This run uses the ASAP7 PDK with modified .lib files. The gates' delay, capacitance and power values were changed, so the results differ from those of the original ASAP7. The other PDK files (.lef, .gds, wire RC) are unchanged.

**src/rtl/hba_master_arbiter.sv**
```systemverilog
// Round-robin arbiter for up to four HBA bus masters: registered one-hot grant,
// a forced dead cycle between tenures, and revocation of masters that stall without acks.
module hba_master_arbiter #(
    parameter int NUM_MASTERS    = 4,
    parameter int TIMEOUT_CYCLES = 1023
) (
    input  logic       hba_clk,
    input  logic       hba_reset,
    input  logic [3:0] hba_mreq,
    input  logic       hba_xferack,
    output logic [3:0] hba_mgrant,
    output logic       hba_bus_busy,
    output logic [1:0] hba_grant_id,
    output logic       hba_arb_timeout,
    output logic [1:0] hba_timeout_id
);

    typedef enum logic {
        IDLE,
        GRANT
    } state_t;

    localparam logic [3:0]  VALID_MASK   = 4'((1 << NUM_MASTERS) - 1);
    localparam bit          TIMEOUT_EN   = (TIMEOUT_CYCLES != 0);
    localparam logic [15:0] TIMEOUT_LAST = TIMEOUT_EN ? 16'(TIMEOUT_CYCLES - 1) : 16'd0;

    state_t      state_q,      state_d;
    logic [3:0]  grant_q,      grant_d;
    logic        busy_q,       busy_d;
    logic [1:0]  grant_id_q,   grant_id_d;
    logic        timeout_q,    timeout_d;
    logic [1:0]  timeout_id_q, timeout_id_d;
    logic [1:0]  ptr_q,        ptr_d;
    logic [3:0]  mask_q,       mask_d;
    logic [15:0] cnt_q,        cnt_d;

    logic [3:0]  eligible;
    logic [1:0]  sel;
    logic        sel_valid;

    assign eligible = hba_mreq & ~mask_q & VALID_MASK;

    // Scan from farthest to nearest so the nearest set bit after the pointer wins.
    always_comb begin
        sel_valid = 1'b0;
        sel       = ptr_q;
        for (int k = 4; k >= 1; k--) begin
            if (eligible[ptr_q + 2'(k)]) begin
                sel_valid = 1'b1;
                sel       = ptr_q + 2'(k);
            end
        end
    end

    always_comb begin
        state_d      = state_q;
        grant_d      = grant_q;
        grant_id_d   = grant_id_q;
        ptr_d        = ptr_q;
        cnt_d        = cnt_q;
        timeout_d    = 1'b0;
        timeout_id_d = timeout_id_q;
        mask_d       = mask_q & hba_mreq & VALID_MASK;

        unique case (state_q)
            IDLE: begin
                grant_d = 4'b0000;
                if (sel_valid) begin
                    grant_d    = 4'b0001 << sel;
                    grant_id_d = sel;
                    ptr_d      = sel;
                    cnt_d      = 16'd0;
                    state_d    = GRANT;
                end
            end
            GRANT: begin
                // A normal release outranks an expiring counter.
                if (!hba_mreq[grant_id_q]) begin
                    grant_d = 4'b0000;
                    state_d = IDLE;
                end else if (hba_xferack) begin
                    cnt_d = 16'd0;
                end else if (TIMEOUT_EN && (cnt_q == TIMEOUT_LAST)) begin
                    grant_d            = 4'b0000;
                    timeout_d          = 1'b1;
                    timeout_id_d       = grant_id_q;
                    mask_d[grant_id_q] = 1'b1;
                    state_d            = IDLE;
                end else if (cnt_q != 16'hFFFF) begin
                    cnt_d = cnt_q + 16'd1;
                end
            end
            default: begin
                grant_d = 4'b0000;
                state_d = IDLE;
            end
        endcase

        busy_d = |grant_d;
    end

    always_ff @(posedge hba_clk) begin
        if (hba_reset) begin
            state_q      <= IDLE;
            grant_q      <= 4'b0000;
            busy_q       <= 1'b0;
            grant_id_q   <= 2'd3;
            timeout_q    <= 1'b0;
            timeout_id_q <= 2'd0;
            ptr_q        <= 2'd3;
            mask_q       <= 4'b0000;
            cnt_q        <= 16'd0;
        end else begin
            state_q      <= state_d;
            grant_q      <= grant_d;
            busy_q       <= busy_d;
            grant_id_q   <= grant_id_d;
            timeout_q    <= timeout_d;
            timeout_id_q <= timeout_id_d;
            ptr_q        <= ptr_d;
            mask_q       <= mask_d;
            cnt_q        <= cnt_d;
        end
    end

    assign hba_mgrant      = grant_q;
    assign hba_bus_busy    = busy_q;
    assign hba_grant_id    = grant_id_q;
    assign hba_arb_timeout = timeout_q;
    assign hba_timeout_id  = timeout_id_q;

endmodule

```
**config.mk**
```make
export PLATFORM = asap7
export DESIGN_NAME = hba_master_arbiter
export DESIGN_NICKNAME = d
export VERILOG_FILES = /design/src/rtl/hba_master_arbiter.sv
export SDC_FILE = /design/constraint.sdc
export NUM_CORES = 1
export LEC_CHECK = 0
export BUFFER_PORTS_ARGS = -buffer_cell BUFx3_ASAP7_75t_R
export CORE_MARGIN = 1
export CORE_UTILIZATION = 50
export CORNER = WC
export CTS_CLUSTER_SIZE = 25
export DETAILED_ROUTE_END_ITERATION = 10
export PLACE_DENSITY_LB_ADDON = 0.3
export SLEW_MARGIN = 5
export SYNTH_ARGS = -nofsm -noshare
export SYNTH_HDL_FRONTEND = slang
export SYNTH_SLANG_ARGS = --single-unit
export WC_NLDM_LIB_FILES = /design/modified/asap7sc7p5t_AO_RVT_SS_nldm_211120.lib /design/modified/asap7sc7p5t_INVBUF_RVT_SS_nldm_220122.lib /design/modified/asap7sc7p5t_OA_RVT_SS_nldm_211120.lib /design/modified/asap7sc7p5t_SIMPLE_RVT_SS_nldm_211120.lib /design/modified/asap7sc7p5t_SEQ_RVT_SS_nldm_220123.lib
```
**constraint.sdc**
```tcl
# times in ps, capacitances in fF
create_clock -name hba_clk -period 1350 [get_ports hba_clk]
set_input_delay 135 -clock hba_clk [delete_from_list [all_inputs] [get_ports hba_clk]]
set_output_delay 135 -clock hba_clk [all_outputs]
set_load 10 [all_outputs]
```
**asap7_excerpts/config.mk**
```make
# From asap7/config.mk (excerpt)
# The design's config.mk overrides what is set with ?=.
export DONT_USE_CELLS          = *x1p*_ASAP7* *xp*_ASAP7*
export DONT_USE_CELLS          += SDF* ICG*
export IO_PLACER_H             ?= M4
export IO_PLACER_V             ?= M5
export PLACE_DENSITY ?= 0.60
export MIN_ROUTING_LAYER       ?= M2
export MIN_CLK_ROUTING_LAYER   ?= M4
export MAX_ROUTING_LAYER       ?= M7
```
**asap7_excerpts/tech.lef**
```lef
# From asap7/lef/asap7_tech_1x_201209.lef (excerpt)
LAYER M1
  TYPE ROUTING ;
  DIRECTION VERTICAL ;
  PITCH 0.036 ;
  WIDTH 0.018 ;
END M1
LAYER M2
  TYPE ROUTING ;
  DIRECTION HORIZONTAL ;
  WIDTH 0.018 ;
  PITCH 0.045 0.036 ;
END M2
LAYER M3
  TYPE ROUTING ;
  DIRECTION VERTICAL ;
  PITCH 0.036 ;
  WIDTH 0.018 ;
END M3
LAYER M4
  TYPE ROUTING ;
  DIRECTION HORIZONTAL ;
  PITCH 0.048 ;
  WIDTH 0.024 ;
END M4
LAYER M5
  TYPE ROUTING ;
  DIRECTION VERTICAL ;
  PITCH 0.048 ;
  WIDTH 0.024 ;
END M5
LAYER M6
  TYPE ROUTING ;
  DIRECTION HORIZONTAL ;
  PITCH 0.064 ;
  WIDTH 0.032 ;
END M6
LAYER M7
  TYPE ROUTING ;
  DIRECTION VERTICAL ;
  PITCH 0.064 ;
  WIDTH 0.032 ;
  TYPE ROUTING ;
  DIRECTION VERTICAL ;
END M7
# From asap7/lef/asap7sc7p5t_28_R_1x_220121a.lef (excerpt)
SITE asap7sc7p5t
  CLASS CORE ;
  SIZE 0.054 BY 0.270 ;
END asap7sc7p5t
```
**asap7_excerpts/setRC.tcl**
```tcl
# From asap7/setRC.tcl (excerpt)
# kohm/um and fF/um, for estimates until the routed wires are extracted.
set_layer_rc -layer M2 -resistance 4.62311E-02 -capacitance 1.84542E-01
set_layer_rc -layer M3 -resistance 3.63251E-02 -capacitance 1.53955E-01
set_layer_rc -layer M4 -resistance 2.03083E-02 -capacitance 1.89434E-01
set_layer_rc -layer M5 -resistance 1.93005E-02 -capacitance 1.71593E-01
set_layer_rc -layer M6 -resistance 1.18619E-02 -capacitance 1.76146E-01
set_layer_rc -layer M7 -resistance 1.25311E-02 -capacitance 1.47030E-01
set_wire_rc -signal -resistance 3.23151E-02 -capacitance 1.73323E-01
set_wire_rc -clock -resistance 5.13971E-02 -capacitance 1.44549E-01
```
**asap7_excerpts/modified/cells.lib**
```liberty
/* modified .lib (not the original values) */
/* An excerpt, not the whole library; the values are the modified ones that the flow read. Cells:
   for some kinds of gate, the type with the most instances after synthesis (run 1). Some cells of
   the worst setup path after layout (run 1) are included. Some of that path's arcs have their delay
   table, with only the index points near the path's slews and loads. Where several tables fit an
   arc's edges, the slowest sets its delay; tables that set no delay on this path are left out.
   Further tables are examples, with their first few index points only. Units and nominal
   conditions, the same in each file, are given once. Everything else is left out. */
/* /design/modified/asap7sc7p5t_AO_RVT_SS_nldm_211120.lib (modified) */
library (asap7sc7p5t_AO_RVT_SS_nldm_211120) {
  delay_model : table_lookup;
  capacitive_load_unit (1,ff);
  leakage_power_unit : "1pW";
  time_unit : "1ps";
  voltage_unit : "1V";
  nom_voltage : 0.63;
  lu_table_template (delay_template_7x7_x1) {
    variable_1 : input_net_transition;
    variable_2 : total_output_net_capacitance;
  }
  cell (AOI21x1_ASAP7_75t_R) {
    area : 0.11664;
    leakage_power () {
      value : 4449.57;
    }
    pin (Y) {
      direction : output;
      function : "(!A1 * !B) + (!A2 * !B)";
      timing () {
        related_pin : "A1";
        timing_sense : negative_unate;
        timing_type : combinational;
        cell_rise (delay_template_7x7_x1) {
          index_1 ("5, 10");
          index_2 ("0.36, 0.72");
          values ( \
            "9.6356, 11.6022", \
            "10.5867, 12.5676" \
          );
        }
      }
    }
    pin (A1) {
      direction : input;
      capacitance : 1.19416;
    }
    pin (A2) {
      direction : input;
      capacitance : 1.02701;
    }
    pin (B) {
      direction : input;
      capacitance : 1.23697;
    }
  }
}
/* /design/modified/asap7sc7p5t_INVBUF_RVT_SS_nldm_220122.lib (modified) */
library (asap7sc7p5t_INVBUF_RVT_SS_nldm_211120) {
  lu_table_template (delay_template_7x7_x1) {
    variable_1 : input_net_transition;
    variable_2 : total_output_net_capacitance;
  }
  power_lut_template (power_template_7x7_x1) {
    variable_1 : input_transition_time;
    variable_2 : total_output_net_capacitance;
  }
  cell (BUFx2_ASAP7_75t_R) {
    area : 0.0729;
    leakage_power () {
      value : 5261.66;
    }
    pin (Y) {
      direction : output;
      function : "A";
      timing () {
        related_pin : "A";
        timing_sense : positive_unate;
        timing_type : combinational;
        cell_rise (delay_template_7x7_x1) {
          index_1 ("5, 10");
          index_2 ("1.44, 2.88, 5.76");
          values ( \
            "28.5563, 34.7546, 46.0575", \
            "30.7759, 37.002, 48.1886" \
          );
        }
      }
    }
    pin (A) {
      direction : input;
      capacitance : 0.673645;
    }
  }
  cell (INVx1_ASAP7_75t_R) {
    area : 0.04374;
    leakage_power () {
      value : 1647.68;
    }
    pin (Y) {
      direction : output;
      function : "!A";
      timing () {
        related_pin : "A";
        timing_sense : negative_unate;
        timing_type : combinational;
        cell_rise (delay_template_7x7_x1) {
          index_1 ("5, 10, 20");
          index_2 ("0.72, 1.44, 2.88");
          values ( \
            "7.2533, 10.675, 17.4315", \
            "8.54502, 11.9903, 18.7545", \
            "11.1033, 14.621, 21.4004" \
          );
        }
      }
      internal_power () {
        related_pin : "A";
        rise_power (power_template_7x7_x1) {
          index_1 ("5, 10");
          index_2 ("0.72, 1.44, 2.88");
          values ( \
            "0.0642385, 0.0652302, 0.0659352", \
            "0.0624022, 0.0638157, 0.0646467" \
          );
        }
      }
    }
    pin (A) {
      direction : input;
      capacitance : 0.625067;
    }
  }
}
/* /design/modified/asap7sc7p5t_OA_RVT_SS_nldm_211120.lib (modified) */
library (asap7sc7p5t_OA_RVT_SS_nldm_211120) {
  lu_table_template (delay_template_7x7_x1) {
    variable_1 : input_net_transition;
    variable_2 : total_output_net_capacitance;
  }
  cell (OA211x2_ASAP7_75t_R) {
    area : 0.11664;
    pin (Y) {
      direction : output;
      function : "(A1 * B * C) + (A2 * B * C)";
      timing () {
        related_pin : "C";
        timing_sense : positive_unate;
        timing_type : combinational;
        when : "(A1 * !A2 * B)";
        cell_fall (delay_template_7x7_x1) {
          index_1 ("80, 160, 320");
          index_2 ("1.44, 2.88");
          values ( \
            "82.5516, 89.0199", \
            "109.077, 115.957", \
            "146.303, 154.139" \
          );
        }
      }
    }
    pin (A1) {
      direction : input;
      capacitance : 0.411791;
    }
    pin (A2) {
      direction : input;
      capacitance : 0.438077;
    }
    pin (B) {
      direction : input;
      capacitance : 0.332097;
    }
    pin (C) {
      direction : input;
      capacitance : 0.341392;
    }
  }
  cell (OA21x2_ASAP7_75t_R) {
    area : 0.10206;
    leakage_power () {
      value : 5091.19;
    }
    pin (Y) {
      direction : output;
      function : "(A1 * B) + (A2 * B)";
      timing () {
        related_pin : "A2";
        timing_sense : positive_unate;
        timing_type : combinational;
        cell_rise (delay_template_7x7_x1) {
          index_1 ("10, 20, 40");
          index_2 ("1.44, 2.88, 5.76");
          values ( \
            "31.1378, 36.9426, 47.0642", \
            "34.4244, 40.1702, 50.2731", \
            "40.7443, 46.4653, 56.5357" \
          );
        }
      }
    }
    pin (A1) {
      direction : input;
      capacitance : 0.466835;
    }
    pin (A2) {
      direction : input;
      capacitance : 0.494061;
    }
    pin (B) {
      direction : input;
      capacitance : 0.483763;
    }
  }
  cell (OAI21x1_ASAP7_75t_R) {
    area : 0.11664;
    pin (Y) {
      direction : output;
      function : "(!A1 * !A2) + (!B)";
      timing () {
        related_pin : "A1";
        timing_sense : negative_unate;
        timing_type : combinational;
        cell_rise (delay_template_7x7_x1) {
          index_1 ("20, 40");
          index_2 ("5.76, 11.52, 23.04");
          values ( \
            "51.8059, 88.3018, 161.168", \
            "58.0573, 94.6198, 167.424" \
          );
        }
      }
    }
    pin (A1) {
      direction : input;
      capacitance : 0.935698;
    }
    pin (A2) {
      direction : input;
      capacitance : 0.795674;
    }
    pin (B) {
      direction : input;
      capacitance : 1.06248;
    }
  }
}
/* /design/modified/asap7sc7p5t_SIMPLE_RVT_SS_nldm_211120.lib (modified) */
library (asap7sc7p5t_SIMPLE_RVT_SS_nldm_211120) {
  lu_table_template (delay_template_7x7_x1) {
    variable_1 : input_net_transition;
    variable_2 : total_output_net_capacitance;
  }
  power_lut_template (power_template_7x7_x1) {
    variable_1 : input_transition_time;
    variable_2 : total_output_net_capacitance;
  }
  cell (AND3x1_ASAP7_75t_R) {
    area : 0.08748;
    leakage_power () {
      value : 3995.67;
    }
    pin (Y) {
      direction : output;
      function : "(A * B * C)";
    }
    pin (A) {
      direction : input;
      capacitance : 0.713268;
    }
    pin (B) {
      direction : input;
      capacitance : 0.664473;
    }
    pin (C) {
      direction : input;
      capacitance : 0.663446;
    }
  }
  cell (AND5x1_ASAP7_75t_R) {
    area : 0.11664;
    pin (Y) {
      direction : output;
      function : "(A * B * C * D * E)";
      timing () {
        related_pin : "C";
        timing_sense : positive_unate;
        timing_type : combinational;
        cell_rise (delay_template_7x7_x1) {
          index_1 ("80, 160, 320");
          index_2 ("5.76, 11.52");
          values ( \
            "73.9458, 100.762", \
            "82.5375, 109.724", \
            "94.8127, 122.127" \
          );
        }
      }
    }
    pin (A) {
      direction : input;
      capacitance : 0.625331;
    }
    pin (B) {
      direction : input;
      capacitance : 0.563012;
    }
    pin (C) {
      direction : input;
      capacitance : 0.561291;
    }
    pin (D) {
      direction : input;
      capacitance : 0.560916;
    }
    pin (E) {
      direction : input;
      capacitance : 0.610342;
    }
  }
  cell (NAND2x1_ASAP7_75t_R) {
    area : 0.08748;
    leakage_power () {
      value : 1958.21;
    }
    pin (Y) {
      direction : output;
      function : "(!A) + (!B)";
      timing () {
        related_pin : "A";
        timing_sense : negative_unate;
        timing_type : combinational;
        cell_rise (delay_template_7x7_x1) {
          index_1 ("5, 10");
          index_2 ("0.72, 1.44");
          values ( \
            "13.5866, 17.8947", \
            "15.079, 19.4241" \
          );
        }
      }
    }
    pin (A) {
      direction : input;
      capacitance : 1.22087;
    }
    pin (B) {
      direction : input;
      capacitance : 1.22027;
    }
  }
  cell (NOR2x1_ASAP7_75t_R) {
    area : 0.08748;
    leakage_power () {
      value : 3043.19;
    }
    pin (Y) {
      direction : output;
      function : "(!A * !B)";
      timing () {
        related_pin : "A";
        timing_sense : negative_unate;
        timing_type : combinational;
        cell_rise (delay_template_7x7_x1) {
          index_1 ("5, 10");
          index_2 ("0.72, 1.44");
          values ( \
            "13.6658, 18.2229", \
            "15.2653, 19.8562" \
          );
        }
      }
    }
    pin (A) {
      direction : input;
      capacitance : 1.10944;
    }
    pin (B) {
      direction : input;
      capacitance : 1.12767;
    }
  }
  cell (OR3x1_ASAP7_75t_R) {
    area : 0.08748;
    leakage_power () {
      value : 1994.89;
    }
    pin (Y) {
      direction : output;
      function : "(A) + (B) + (C)";
      internal_power () {
        related_pin : "C";
        rise_power (power_template_7x7_x1) {
          index_1 ("5, 10, 20");
          index_2 ("0.72, 1.44");
          values ( \
            "0.0488238, 0.050575", \
            "0.0478479, 0.0495996", \
            "0.0454546, 0.0469291" \
          );
        }
      }
    }
    pin (A) {
      direction : input;
      capacitance : 0.593113;
    }
    pin (B) {
      direction : input;
      capacitance : 0.551775;
    }
    pin (C) {
      direction : input;
      capacitance : 0.552338;
    }
  }
  cell (OR3x2_ASAP7_75t_R) {
    area : 0.10206;
    pin (Y) {
      direction : output;
      function : "(A) + (B) + (C)";
      timing () {
        related_pin : "C";
        timing_sense : positive_unate;
        timing_type : combinational;
        cell_fall (delay_template_7x7_x1) {
          index_1 ("20, 40, 80");
          index_2 ("1.44, 2.88, 5.76");
          values ( \
            "48.2227, 53.6006, 62.1482", \
            "51.2754, 56.6687, 65.1944", \
            "56.8531, 62.3127, 70.8839" \
          );
        }
      }
    }
    pin (A) {
      direction : input;
      capacitance : 0.593719;
    }
    pin (B) {
      direction : input;
      capacitance : 0.549461;
    }
    pin (C) {
      direction : input;
      capacitance : 0.58136;
    }
  }
}
/* /design/modified/asap7sc7p5t_SEQ_RVT_SS_nldm_220123.lib (modified) */
library (asap7sc7p5t_SEQ_RVT_SS_nldm_220123) {
  lu_table_template (delay_template_7x7) {
    variable_1 : input_net_transition;
    variable_2 : total_output_net_capacitance;
  }
  power_lut_template (passive_power_template_7x1) {
    variable_1 : input_transition_time;
  }
  cell (DFFHQNx1_ASAP7_75t_R) {
    area : 0.2916;
    leakage_power () {
      value : 4753.84;
    }
    pin (QN) {
      direction : output;
      function : "IQN";
      timing () {
        related_pin : "CLK";
        timing_sense : non_unate;
        timing_type : rising_edge;
        cell_fall (delay_template_7x7) {
          index_1 ("20, 40, 80, 160");
          index_2 ("2.88, 5.76, 11.52, 23.04");
          values ( \
            "90.9724, 109.072, 138.654, 192.923", \
            "97.4614, 115.565, 145.2, 199.42", \
            "107.555, 125.657, 155.302, 209.526", \
            "121.728, 139.831, 169.509, 223.733" \
          );
        }
      }
    }
    pin (CLK) {
      direction : input;
      capacitance : 0.482369;
      internal_power () {
        when : "(!D * !QN)";
        fall_power (passive_power_template_7x1) {
          index_1 ("5, 10");
          values ( \
            "0.315911, 0.314439" \
          );
        }
      }
    }
    pin (D) {
      direction : input;
      capacitance : 0.566704;
    }
    ff (IQN,IQNN) {
      clocked_on : "CLK";
      next_state : "!D";
    }
  }
}
```
Results with the modified .lib:
After elaboration in Yosys (flattened, before gate mapping)
Cells that the tools add are included.
- bits in registers: 31
- output and inout bits: 10
- add/subtract/negate cells: 4
- order comparisons: 5
- eq/ne operators: 6
- shift operators: 1
- muxes and demuxes: 40
- bitwise operators: 7
- reductions and logical operators: 6
- operator list (kind ; count):
    $mux 16 ; 5
    $mux 4 ; 8
    $pmux 16 s2 ; 1
    $add 16x1->16 const B ; 1
    $eq 16x10->1 const B ; 1
    $ne 16x16->1 const B ; 1
    $mux 1 ; 15
    $lt 2x3->1 const B ; 4
    $bmux 1 s2 ; 5
    $and 4x4->4 ; 2
    $pmux 4 s2 ; 1
    $reduce_and 4->1 ; 2
    $reduce_or 4->1 ; 2
    $mux 2 ; 3
    $add 2x2->2 const B ; 2
    $not 4->4 ; 1
    $or 4x4->4 ; 1
    $shl 1x2->4 const A ; 1
    $ne 3x2->1 const B ; 1
    $ne 3x3->1 const B ; 1
    $not 1->1 ; 3
    $add 2x1->2 const B ; 1
    $demux 1 s2 ; 1
    $ge 2x1->1 const B ; 1
    5 further kinds ; 5

Longest topological paths before layout
Gate-level depths: netlist (run 1).
- depth in word-level cells: 11
- mapped depth: 9
- mapped depth without buffers: 6

Worst setup path before layout (run 1)
OpenSTA, ideal clock, no wires.
- path kind: register -> register
- from: register ptr_q[1]
- to: register cnt_q[1]
- arrival time: 477.0 ps
- path slack: 844.6 ps
- cell stages (with the launch flop): 9
- path buffers: 2
- clock period less this slack: 505.4 ps
- cells stage by stage: DFFHQNx1 -> INVx8 -> OA211x2 -> OR3x2 -> OA21x2 -> BUFx6f -> BUFx12f -> OR5x1 -> AOI21x1
- word-level cells in the longest chain between the ends: 8
- RTL lines (element ; line ; source):
    start, declared ; 33 ; logic [1:0] ptr_q, ptr_d;
    start signal, assigned ; 120 ; ptr_q <= ptr_d;
    $add 2x2->2 / $bmux 1 s2 (equally long branches) ; 48 ; if (eligible[ptr_q + 2'(k)]) begin
    $bmux 1 s2 / $mux 1 (equally long branches) ; 48 ;
    $mux 1 (not written as such) ; 48 ;
    $mux 1 (3 in series) ; 48 ;
    $ne 2x2->1 (no line) ; n/a ;
    $reduce_and 4->1 (no line) * ; n/a ;
    end signal, assigned ; 122 ; cnt_q <= cnt_d;
    end, declared ; 35 ; logic [15:0] cnt_q, cnt_d;
Mark *: on every way between the ends. The rest lies on a longest branch, timed or not. The select of a mux whose other input is x is not followed.
A chain may end at the register's enable or synchronous reset.

Final worst setup path (run 1)
- from: register ptr_q[1]
- to: register cnt_q[12]
Same word-level chain as after synthesis.

The excerpt's cells in the synthesized netlist (run 1)
- instances and area (cell type ; count ; area of all instances (µm²)):
    INVx1 ; 32 ; 1.400
    DFFHQNx1 ; 31 ; 9.040
    OR3x1 ; 19 ; 1.662
    AND3x1 ; 13 ; 1.137
    NAND2x1 ; 12 ; 1.050
    NOR2x1 ; 10 ; 0.875
    AOI21x1 ; 9 ; 1.050
    OA21x2 ; 8 ; 0.816
    OA211x2 ; 5 ; 0.583
    OAI21x1 ; 4 ; 0.467
    BUFx2 ; 4 ; 0.292
    AND5x1 ; 3 ; 0.350
    OR3x2 ; 1 ; 0.102
    other types (21) ; 69 ; 9.010
    total ; 220 ; 27.833

Slew, load and delay along the final worst setup path (run 1)
Extracted parasitics: loads include the wires, and delays are computed at the effective capacitance, not at the whole load.
- path kind: register -> register
- clock arrival at the launching flip-flop: 98.2 ps
- arc by arc (cell type ; pins ; edge in and out ; wire delay to the input (ps) ; input slew (ps) ; output load (fF) ; cell delay (ps)):
    DFFHQNx1 ; CLK to QN ; rise to fall ; 0.0 ; 62.1 ; 10.71 ; 145.8
    OA211x2 ; C to Y ; fall to fall ; 1.5 ; 128.6 ; 2.32 ; 102.7
    OR3x2 ; C to Y ; fall to fall ; 0.2 ; 31.4 ; 4.82 ; 60.7
    OAI21x1 ; A1 to Y ; fall to rise ; 0.6 ; 36.1 ; 16.63 ; 123.9
    AND5x1 ; C to Y ; rise to rise ; 3.9 ; 255.1 ; 0.61 ; 65.4
    OA21x2 ; A2 to Y ; rise to rise ; 0.0 ; 19.8 ; 0.61 ; 31.1
- arrival time: 634.0 ps
- required time: 1427.5 ps
- path slack: 793.5 ps

Results with the modified .lib:
==> reports/metrics.csv, run 1 <==
metric,value,unit
status,completed,
post-synthesis simple-gate area fraction,32.6,%
worst reg2reg path startpoint,ptr_q[1]$_SDFFE_PP1P_,
Final Skew,10.0,ps
#FFs+latches synth,31,
Nets,240,
Max Cap Viol,0,
final cell utilization of the core,56.4,%
Remaining DRCs,0,
Cell variety after synth,34,
Core Area,53.9,sq um
Pins Over Slew Limit,0,
placed instance area,29.6,sq um
critical path peak fanout,17,
Initial Util,51.6,%
Mapped Nets,227,
"Seq/Total Area, Yosys",32.5,%
reg2reg setup slack,793,ps
TritonCTS buffer count,5,
Post-DP HPWL,344,um
Worst slew margin,20.3,%
RSZ-0062 raised after global routing,no,
largest net degree at the start of global routing,18,
Synthesis Warnings,1,
post_cts resized,0,
wire length per cell,1.67,um
clock-pin slew of the registers on the worst-case setup and hold paths,62,ps
VDD IR max,0.351,mV
Setup TNS,0,ps
number of global-route vias before repair,1805,
CP Launch Type,register,
clock latency at the later pin of the worst-skew pair,98,ps
"Setup violations, final",0,
"Req. time, crit path",1428,ps
Die ar.,89.5,sq um
GRT overflow,0,
# diodes,0,
fin cells,288,
Tmin final,557,ps
post-route design area,30.4,sq um
via count,1945,
share of cells above drive strength 1,30.3,%
hold buffers post-CTS,0,
routed wire length,480,um
Fmax,1800,MHz
GRT Overall Usage,6.90,%
Synth async-reset ratio,0,%
largest family of logic cells by synthesized area,simple AND/OR/NAND/NOR gates,
Slew @ Worst Pin,255,ps
CP startpoint,ptr_q[1]$_SDFFE_PP1P_,
P per Cell Area,1370,nW/um^2
Site Rows,27,
Longest Clk Path Bufs,2,
Final GP Congestion,0.519,
TritonCTS clock tree,built,
CTS Root Cell,BUFx2,
Crit Path Class,reg -> reg,
leakage power,0.758,uW
CTS HTree Levels,2,
chip height,9.46,um
Worst EP arrival,634,ps
Top Ports,17,
adder-cell share of the synthesized area,0,%
Synth Instances,220,
complex-gate fraction of the synthesized area,25.2,%
post-synthesis xor/xnor area fraction,0,%
hold path startpoint,hba_reset,
Final Hold Slack,80.4,ps
# port buffers,16,
1st-iter DRT viols,50,
Hold Crit Class,in -> reg,
Post-Syn Area,27.8,sq um
Via density,6.75,
Post-CTS Setup Inserts,0,
DRT Pass-1 Iters,3,
CP endpoint kind,register,
fin crit share,41.2,%
Hold Fails Final Rpt,0,
clk sink count,31,
Die X-Extent,9.46,um
Area growth syn-to-layout,9.38,%
"antenna viol nets, final",0,
Mean Syn Cell Area,0.127,sq um
first-pass GRT wire length,793,um
Inst Count DP,280,
prevailing post-synth register cell,DFFHQNx1,
report_power, final:
part / switching, uW / internal [uW]
clock network: 8.32 / 5.27
registers: 1.16 / 15.6
logic: 7.22 / 3.36
registers in the layout, summed over array words and instances, names as in the netlist:
register,flops
hba_arb_timeout,1
hba_timeout_id,2
ptr_q,2
hba_mgrant,4
state_q,1
cnt_q,16
mask_q,4
hba_bus_busy,1
cell families (layout without fill, tap and decap cells):
logic type	Yosys count	count (layout)
AO/OA/AOI/OAI	51	51
AND/OR/NAND/NOR	95	95
buffers and inverters	43	57
flip-flops	31	31
metal layers:
layer  vias to the layer above  wire length, um  share of wire (%)  GRT usage (%)
M5                           0               11                2.3           2.32
M3                         107              220                 46           13.1
M7                           -                0                  0              0
M2                        1013              199                 41           15.9
M1                         810                -                  -              -
M6                           0                0                  0              0
M4                          15               48                 10           2.36
metrics by stage:
stage               total power [uW]  worst slack (ps)
CTS                             41.8               797
floorplan                       27.7               845
global placement                28.6               804
global route                    43.1               779
finish                          41.7               793
detailed placement              28.7               802
worst max-delay path, stage by stage (launching register included):
cell and delay (ps):
DFFHQNx1 146, OA211x2 103, OR3x2 61, OAI21x1 124, AND5x1 65, OA21x2 31
path summary, 6_finish.rpt:
kind | to | cells past startpoint
max | cnt_q[12]$_SDFFE_PP0P_ | 5
min | hba_mgrant[2]$_SDFF_PP0_ | 2
max reg2reg | cnt_q[12]$_SDFFE_PP0P_ | 5
min reg2reg | cnt_q[15]$_SDFFE_PP0P_ | 1
area by class of cell:
cell class,instances,area [sq um]
clock buffers,7,0.714
clock inverters,1,0.0875
fillers,293,23.5
inverters,33,1.55
multi-input cells,146,16.1
flip-flops and latches,31,9.04
well taps,54,1.57
repair buffers,16,1.40
cell usage after synthesis (all sizes together), types with 6 or more instances:
master / count / share of area (%)
AO21: 6 / 1.9
NOR2: 11 / 3.7
AND3: 13 / 4.1
DFFHQN: 31 / 32
OR4: 10 / 3.7
AO31: 6 / 5.0
NAND2: 12 / 3.8
OR3: 20 / 6.3
AOI21: 9 / 3.8
OR2: 9 / 2.8
BUF: 10 / 4.2
INV: 33 / 5.6
OA21: 8 / 2.9
layout by cell type (no fill, tap or decap), types with 6 or more instances in the layout:
master    count
AOI21x1       9
NAND2x1      12
OR2x2         9
OR4x1         9
OR3x1        19
DFFHQNx1     31
INVx1        32
AND3x1       13
AO21x1        6
AO31x2        6
OA21x2        8
BUFx3        16
NOR2x1       10
Power figures use the tool's default switching activity.
==> run 2: changes to the inputs <==
--- a/config.mk
+++ b/config.mk
@@ -5,6 +5,7 @@
 export SDC_FILE = /design/constraint.sdc
 export NUM_CORES = 1
 export LEC_CHECK = 0
+export ABC_AREA = 1
 export BUFFER_PORTS_ARGS = -buffer_cell BUFx3_ASAP7_75t_R
 export CORE_MARGIN = 1
 export CORE_UTILIZATION = 50
==> constraint.sdc (replaced) <==
# times in ps, capacitances in fF
create_clock -name hba_clk -period 540 [get_ports hba_clk]
set_input_delay 54 -clock hba_clk [delete_from_list [all_inputs] [get_ports hba_clk]]
set_output_delay 54 -clock hba_clk [all_outputs]
set_load 10 [all_outputs]
Results with the modified .lib:
==> reports/metrics.csv, run 2 <==
metric,value,unit
Crit Path Class,reg -> reg,
chip height,9.93,um
grt M4 use,1.99,%
clk sink count,31,
Final Skew,9.40,ps
share of cells above drive strength 1,27.4,%
CP Launch Type,register,
family with the most delay on the worst path,flip-flops,
hold buffers post-CTS,2,
first-pass GRT wire length,893,um
Top reg by flops,cnt_q,
critical path peak fanout,10,
# port buffers,16,
CTS HTree Levels,2,
CTS Root Cell,BUFx2,
Initial Util,50.9,%
CP endpoint kind,register,
Hold Fails Final Rpt,0,
P per Cell Area,6900,nW/um^2
share of the synthesized area in the top cell type,28.8,%
largest net degree at the start of global routing,27,
Via density,6.11,
RR Endpoint,cnt_q[0]$_SDFFE_PP0P_,
"antenna viol nets, final",0,
Synth Instances,273,
final worst slack,22.8,ps
clock latency at the later pin of the worst-skew pair,96,ps
Die X-Extent,9.93,um
grt peak-use layer,M2,
Max Cap Viol,0,
cell with the most instances after synthesis,INVx1,
# diodes,0,
Top Ports,17,
"Seq/Total Area, Yosys",28.8,%
Pins Over Slew Limit,0,
via count,2162,
prevailing post-synth register cell,DFFHQNx1,
GRT Overall Usage,6.87,%
Worst Hold Path Cells,5,
Remaining DRCs,0,
reg2reg setup slack,23,ps
global-route M3 utilization,13.2,%
clock-pin slew of the registers on the worst-case setup and hold paths,58,ps
Worst slew margin,33.0,%
RSZ-0062 raised after global routing,no,
Worst path slowest cell,DFFHQNx1,
TritonCTS buffer count,5,
Site Rows,29,
leading post-synthesis cells by cell area,"DFFHQNx1 29%, AOI21x1 13%, AND2x2 8.9%",
Stages on worst setup path,8,
CP Cell Sequence,AND3x1 -> NOR2x1 -> AND2x2 -> AO21x1 -> AOI21x1 -> BUFx2 -> AO21x1 -> AND2x2,
VDD IR max,2.24,mV
max FFs per register,16,
"Setup violations, final",0,
Synth async-reset ratio,0,%
Core Area,61.7,sq um
Cell variety after synth,25,
Slew @ Worst Pin,214,ps
"Req. time, crit path",616,ps
fin crit share,95.8,%
Hold Crit Class,in -> reg,
GRT overflow,0,
Fmax,1930,MHz
post_cts resized,0,
Tmin final,517,ps
crit path to,cnt_q[0]$_SDFFE_PP0P_,
Worst Path Buf+Inv,1,
wire length per cell,1.44,um
Final GP Congestion,0.529,
Setup TNS,0,ps
M2 GRT Util,16.1,%
CP startpoint,ptr_q[0]$_SDFFE_PP1P_,
DP Worst Slack,38.2,ps
Post-Syn Area,31.4,sq um
routed wire length,511,um
placed instance area,33.4,sq um
Worst EP arrival,594,ps
Mapped Nets,280,
Post-CTS Setup Inserts,0,
Synthesis Warnings,1,
commonest cells in the netlist,"41 x INVx1, 36 x AOI21x1, 32 x AND2x2",
Nets,302,
Die ar.,98.6,sq um
Final Hold Slack,12.5,ps
post-route design area,34.1,sq um
#FFs+latches synth,31,
Mean Syn Cell Area,0.115,sq um
number of global-route vias before repair,2013,
TritonCTS clock tree,built,
Longest Clk Path Bufs,2,
Max stage delay on crit path,159,ps
1st-iter DRT viols,18,
worst reg2reg path startpoint,ptr_q[0]$_SDFFE_PP1P_,
status,completed,
Reg2Reg Depth,8,
DRT Pass-1 Iters,2,
Post-DP HPWL,387,um
leakage power,0.966,uW
"commonest non-fill, non-tap cell in the layout",INVx1,
Yosys top cell by area,DFFHQNx1,
Area growth syn-to-layout,8.58,%
most frequent cells in the layout,"43 x INVx1, 36 x AOI21x1, 32 x AND2x2, 31 x NAND2x1, 31 x DFFHQNx1",
-- run 2: cell count changes in the layout (fill, tap and decap cells not counted), sizes merged, moves of 6 or more --
cell,change
INV,+11
AOI21,+27
OR4,-10
OR3,-17
AO31,-6
NAND2,+19
AO21,+10
OR2,-9
BUF,+10
AND3,+7
AND2,+27
-- run 2: how the worst min path moves through the flow --
stage	from	endpoint
2_1_floorplan	hba_mreq[0]	mask_q[0]$_SDFF_PP0_
3_3_place_gp	hba_timeout_id[1]$_SDFFE_PP0P_	hba_timeout_id[1]$_SDFFE_PP0P_
3_5_place_dp	hba_timeout_id[0]$_SDFFE_PP0P_	hba_timeout_id[0]$_SDFFE_PP0P_
4_1_cts	hba_xferack	state_q$_SDFF_PP0_
5_1_grt	hba_xferack	state_q$_SDFF_PP0_
6_report	hba_xferack	state_q$_SDFF_PP0_
-- run 2: cell families (layout without fill, tap and decap cells) --
group           count (synthesis)  after routing  share of synthesized area [%]
xor+xnor                        5              5                           2.55
flops                          31             31                           28.8
simple gates                  110            110                           31.3
buf+inv                        55             78                           12.2
compound gates                 72             72                           25.2
-- run 2: routing by layer --
| layer | up-vias | wire, um |
|---|---|---|
| M5 | 0 | 13 |
| M6 | 0 | 0 |
| M4 | 15 | 30 |
| M2 | 1153 | 220 |
| M3 | 71 | 247 |
| M1 | 923 | - |
| M7 | - | 0 |
-- run 2: final cells by class --
class	count	area, sq um
well taps	58	1.69
multi-input cells	187	18.5
inverters	43	2.06
fillers	343	27.6
repair buffers	27	2.20
clock buffers	6	0.510
flip-flops and latches	31	9.04
clock inverters	2	0.0875
-- run 2: through the flow --
stage          instances  utilization, %  total power (uW)
6_report             354            55.3               236
5_1_grt              354            55.3               246
4_1_cts              354            55.3               237
3_5_place_dp         344            54.1               209
3_3_place_gp         344            54.1               209
2_1_floorplan        273               -               201
-- run 2: report_power, final --
group | internal (uW) | switching (uW) | leakage, uW
clock | 8.60 | 19.4 | 0.0227
sequential | 45.9 | 10.5 | 0.122
combinational | 48.5 | 102 | 0.821
total | 103 | 132 | 0.966
-- run 2: worst register-to-register path, stage delays in order, from the launching register on --
cell      delay (ps)
DFFHQNx1         159
AND3x1            61
NOR2x1            25
AND2x2            31
AO21x1            34
AOI21x1           47
BUFx2             88
AO21x1            34
AND2x2            20
==> run 3: changes to the inputs <==
--- a/config.mk
+++ b/config.mk
@@ -10,6 +10,7 @@
 export CORE_MARGIN = 1
 export CORE_UTILIZATION = 50
 export CORNER = WC
+export CTS_BUF_LIST = BUFx4_ASAP7_75t_R BUFx8_ASAP7_75t_R
 export CTS_CLUSTER_SIZE = 25
 export DETAILED_ROUTE_END_ITERATION = 10
 export PLACE_DENSITY_LB_ADDON = 0.3
Results with the modified .lib:
==> reports/metrics.csv, run 3 (synthesis results as in run 2) <==
metric,value,unit
clk sink count,31,
reg2reg setup slack,32,ps
worst reg2reg path startpoint,ptr_q[0]$_SDFFE_PP1P_,
max FFs per register,16,
CTS HTree Levels,2,
Pins Over Slew Limit,0,
family with the most delay on the worst path,flip-flops,
Max Cap Viol,0,
CP endpoint kind,register,
Initial Util,50.9,%
"Setup violations, final",0,
Area growth syn-to-layout,8.77,%
RR Endpoint,cnt_q[0]$_SDFFE_PP0P_,
Remaining DRCs,0,
leakage power,0.969,uW
Site Rows,29,
"antenna viol nets, final",0,
# port buffers,16,
DRT Pass-1 Iters,2,
placed instance area,33.4,sq um
RSZ-0062 raised after global routing,no,
Post-CTS Setup Inserts,0,
Max stage delay on crit path,152,ps
# diodes,0,
Die ar.,98.6,sq um
"commonest non-fill, non-tap cell in the layout",INVx1,
post-route design area,34.2,sq um
Final Skew,6.52,ps
CTS Root Cell,BUFx4,
Tmin final,508,ps
Top reg by flops,cnt_q,
Worst EP arrival,588,ps
CP Launch Type,register,
Post-DP HPWL,387,um
GRT Overall Usage,6.94,%
Top Ports,17,
Via density,6.13,
hold buffers post-CTS,2,
Setup TNS,0,ps
final cell utilization of the core,55.4,%
Worst Path Buf+Inv,1,
Hold Path End,state_q$_SDFF_PP0_,
Reg2Reg Depth,8,
largest net degree at the start of global routing,27,
Longest Clk Path Bufs,2,
most frequent cells in the layout,"43 x INVx1, 36 x AOI21x1, 32 x AND2x2, 31 x NAND2x1, 31 x DFFHQNx1",
clock-pin slew of the registers on the worst-case setup and hold paths,38,ps
1st-iter DRT viols,7,
VDD IR max,2.28,mV
Fmax,1970,MHz
Crit Path Class,reg -> reg,
status,completed,
chip height,9.93,um
Die X-Extent,9.93,um
share of cells above drive strength 1,27.4,%
Nets,302,
final worst slack,32.0,ps
clock latency at the later pin of the worst-skew pair,96,ps
# fillers,342,
CP Cell Sequence,AND3x1 -> NOR2x1 -> AND2x2 -> AO21x1 -> AOI21x1 -> BUFx2 -> AO21x1 -> AND2x2,
Slew @ Worst Pin,214,ps
first-pass GRT wire length,893,um
via count,2170,
Worst Hold Path Cells,5,
Hold Crit Class,in -> reg,
P per Cell Area,6950,nW/um^2
number of global-route vias before repair,2014,
routed wire length,515,um
TritonCTS buffer count,5,
"Req. time, crit path",620,ps
fin crit share,94.1,%
Core Area,61.7,sq um
Hold Fails Final Rpt,0,
Worst path slowest cell,DFFHQNx1,
DP Worst Slack,38.2,ps
hold path startpoint,hba_xferack,
wire length per cell,1.45,um
post_cts resized,0,
Final GP Congestion,0.529,
Worst slew margin,33.1,%
GRT overflow,0,
TritonCTS clock tree,built,
critical path peak fanout,10,
-- run 3: worst reg2reg max path: stages (launching register included) --
cell and delay, ps:
DFFHQNx1 152, AND3x1 61, NOR2x1 24, AND2x2 31, AO21x1 34, AOI21x1 47, BUFx2 88, AO21x1 34
AND2x2 20
-- run 3: routing by layer --
metal	global-route usage (%)	wire, um
M2	16.0	218
M3	13.2	248
M4	1.99	33
M5	2.59	14
M6	0	0
M7	0	0
-- run 3: how the worst max path moves through the flow --
stage                     startpoint                      to  cells past startpoint
2_1_floorplan  ptr_q[0]$_SDFFE_PP1P_  cnt_q[10]$_SDFFE_PP0P_                     10
3_3_place_gp   ptr_q[0]$_SDFFE_PP1P_   cnt_q[0]$_SDFFE_PP0P_                      8
3_5_place_dp   ptr_q[0]$_SDFFE_PP1P_   cnt_q[0]$_SDFFE_PP0P_                      8
4_1_cts        ptr_q[0]$_SDFFE_PP1P_   cnt_q[0]$_SDFFE_PP0P_                      8
5_1_grt        ptr_q[1]$_SDFFE_PP1P_   cnt_q[0]$_SDFFE_PP0P_                     10
6_report       ptr_q[0]$_SDFFE_PP1P_   cnt_q[0]$_SDFFE_PP0P_                      8
-- run 3: cell type report --
class	instances	area [sq um]	area share, %
multi-input cells	187	18.5	54.2
clock inverters	3	0.146	0.426
well taps	58	1.69	4.95
inverters	43	2.06	6.01
repair buffers	27	2.20	6.44
flip-flops and latches	31	9.04	26.4
clock buffers	5	0.510	1.49
-- run 3: report_power, final --
| part | internal (uW) | switching, uW | leakage [uW] |
|---|---|---|---|
| Sequential | 46.0 | 10.4 | 0.122 |
| Combinational | 48.5 | 102 | 0.821 |
| Clock | 10.3 | 19.7 | 0.0263 |
| Total | 105 | 132 | 0.969 |
-- run 3: stage by stage --
step                      power, uW  hold slack [ps]  std cells
after floorplan                 201             65.0        273
after global placement          209             94.2        344
after detailed placement        209             94.1        344
after CTS                       239             15.2        354
after global routing            248             14.9        354
final                           238             16.9        354
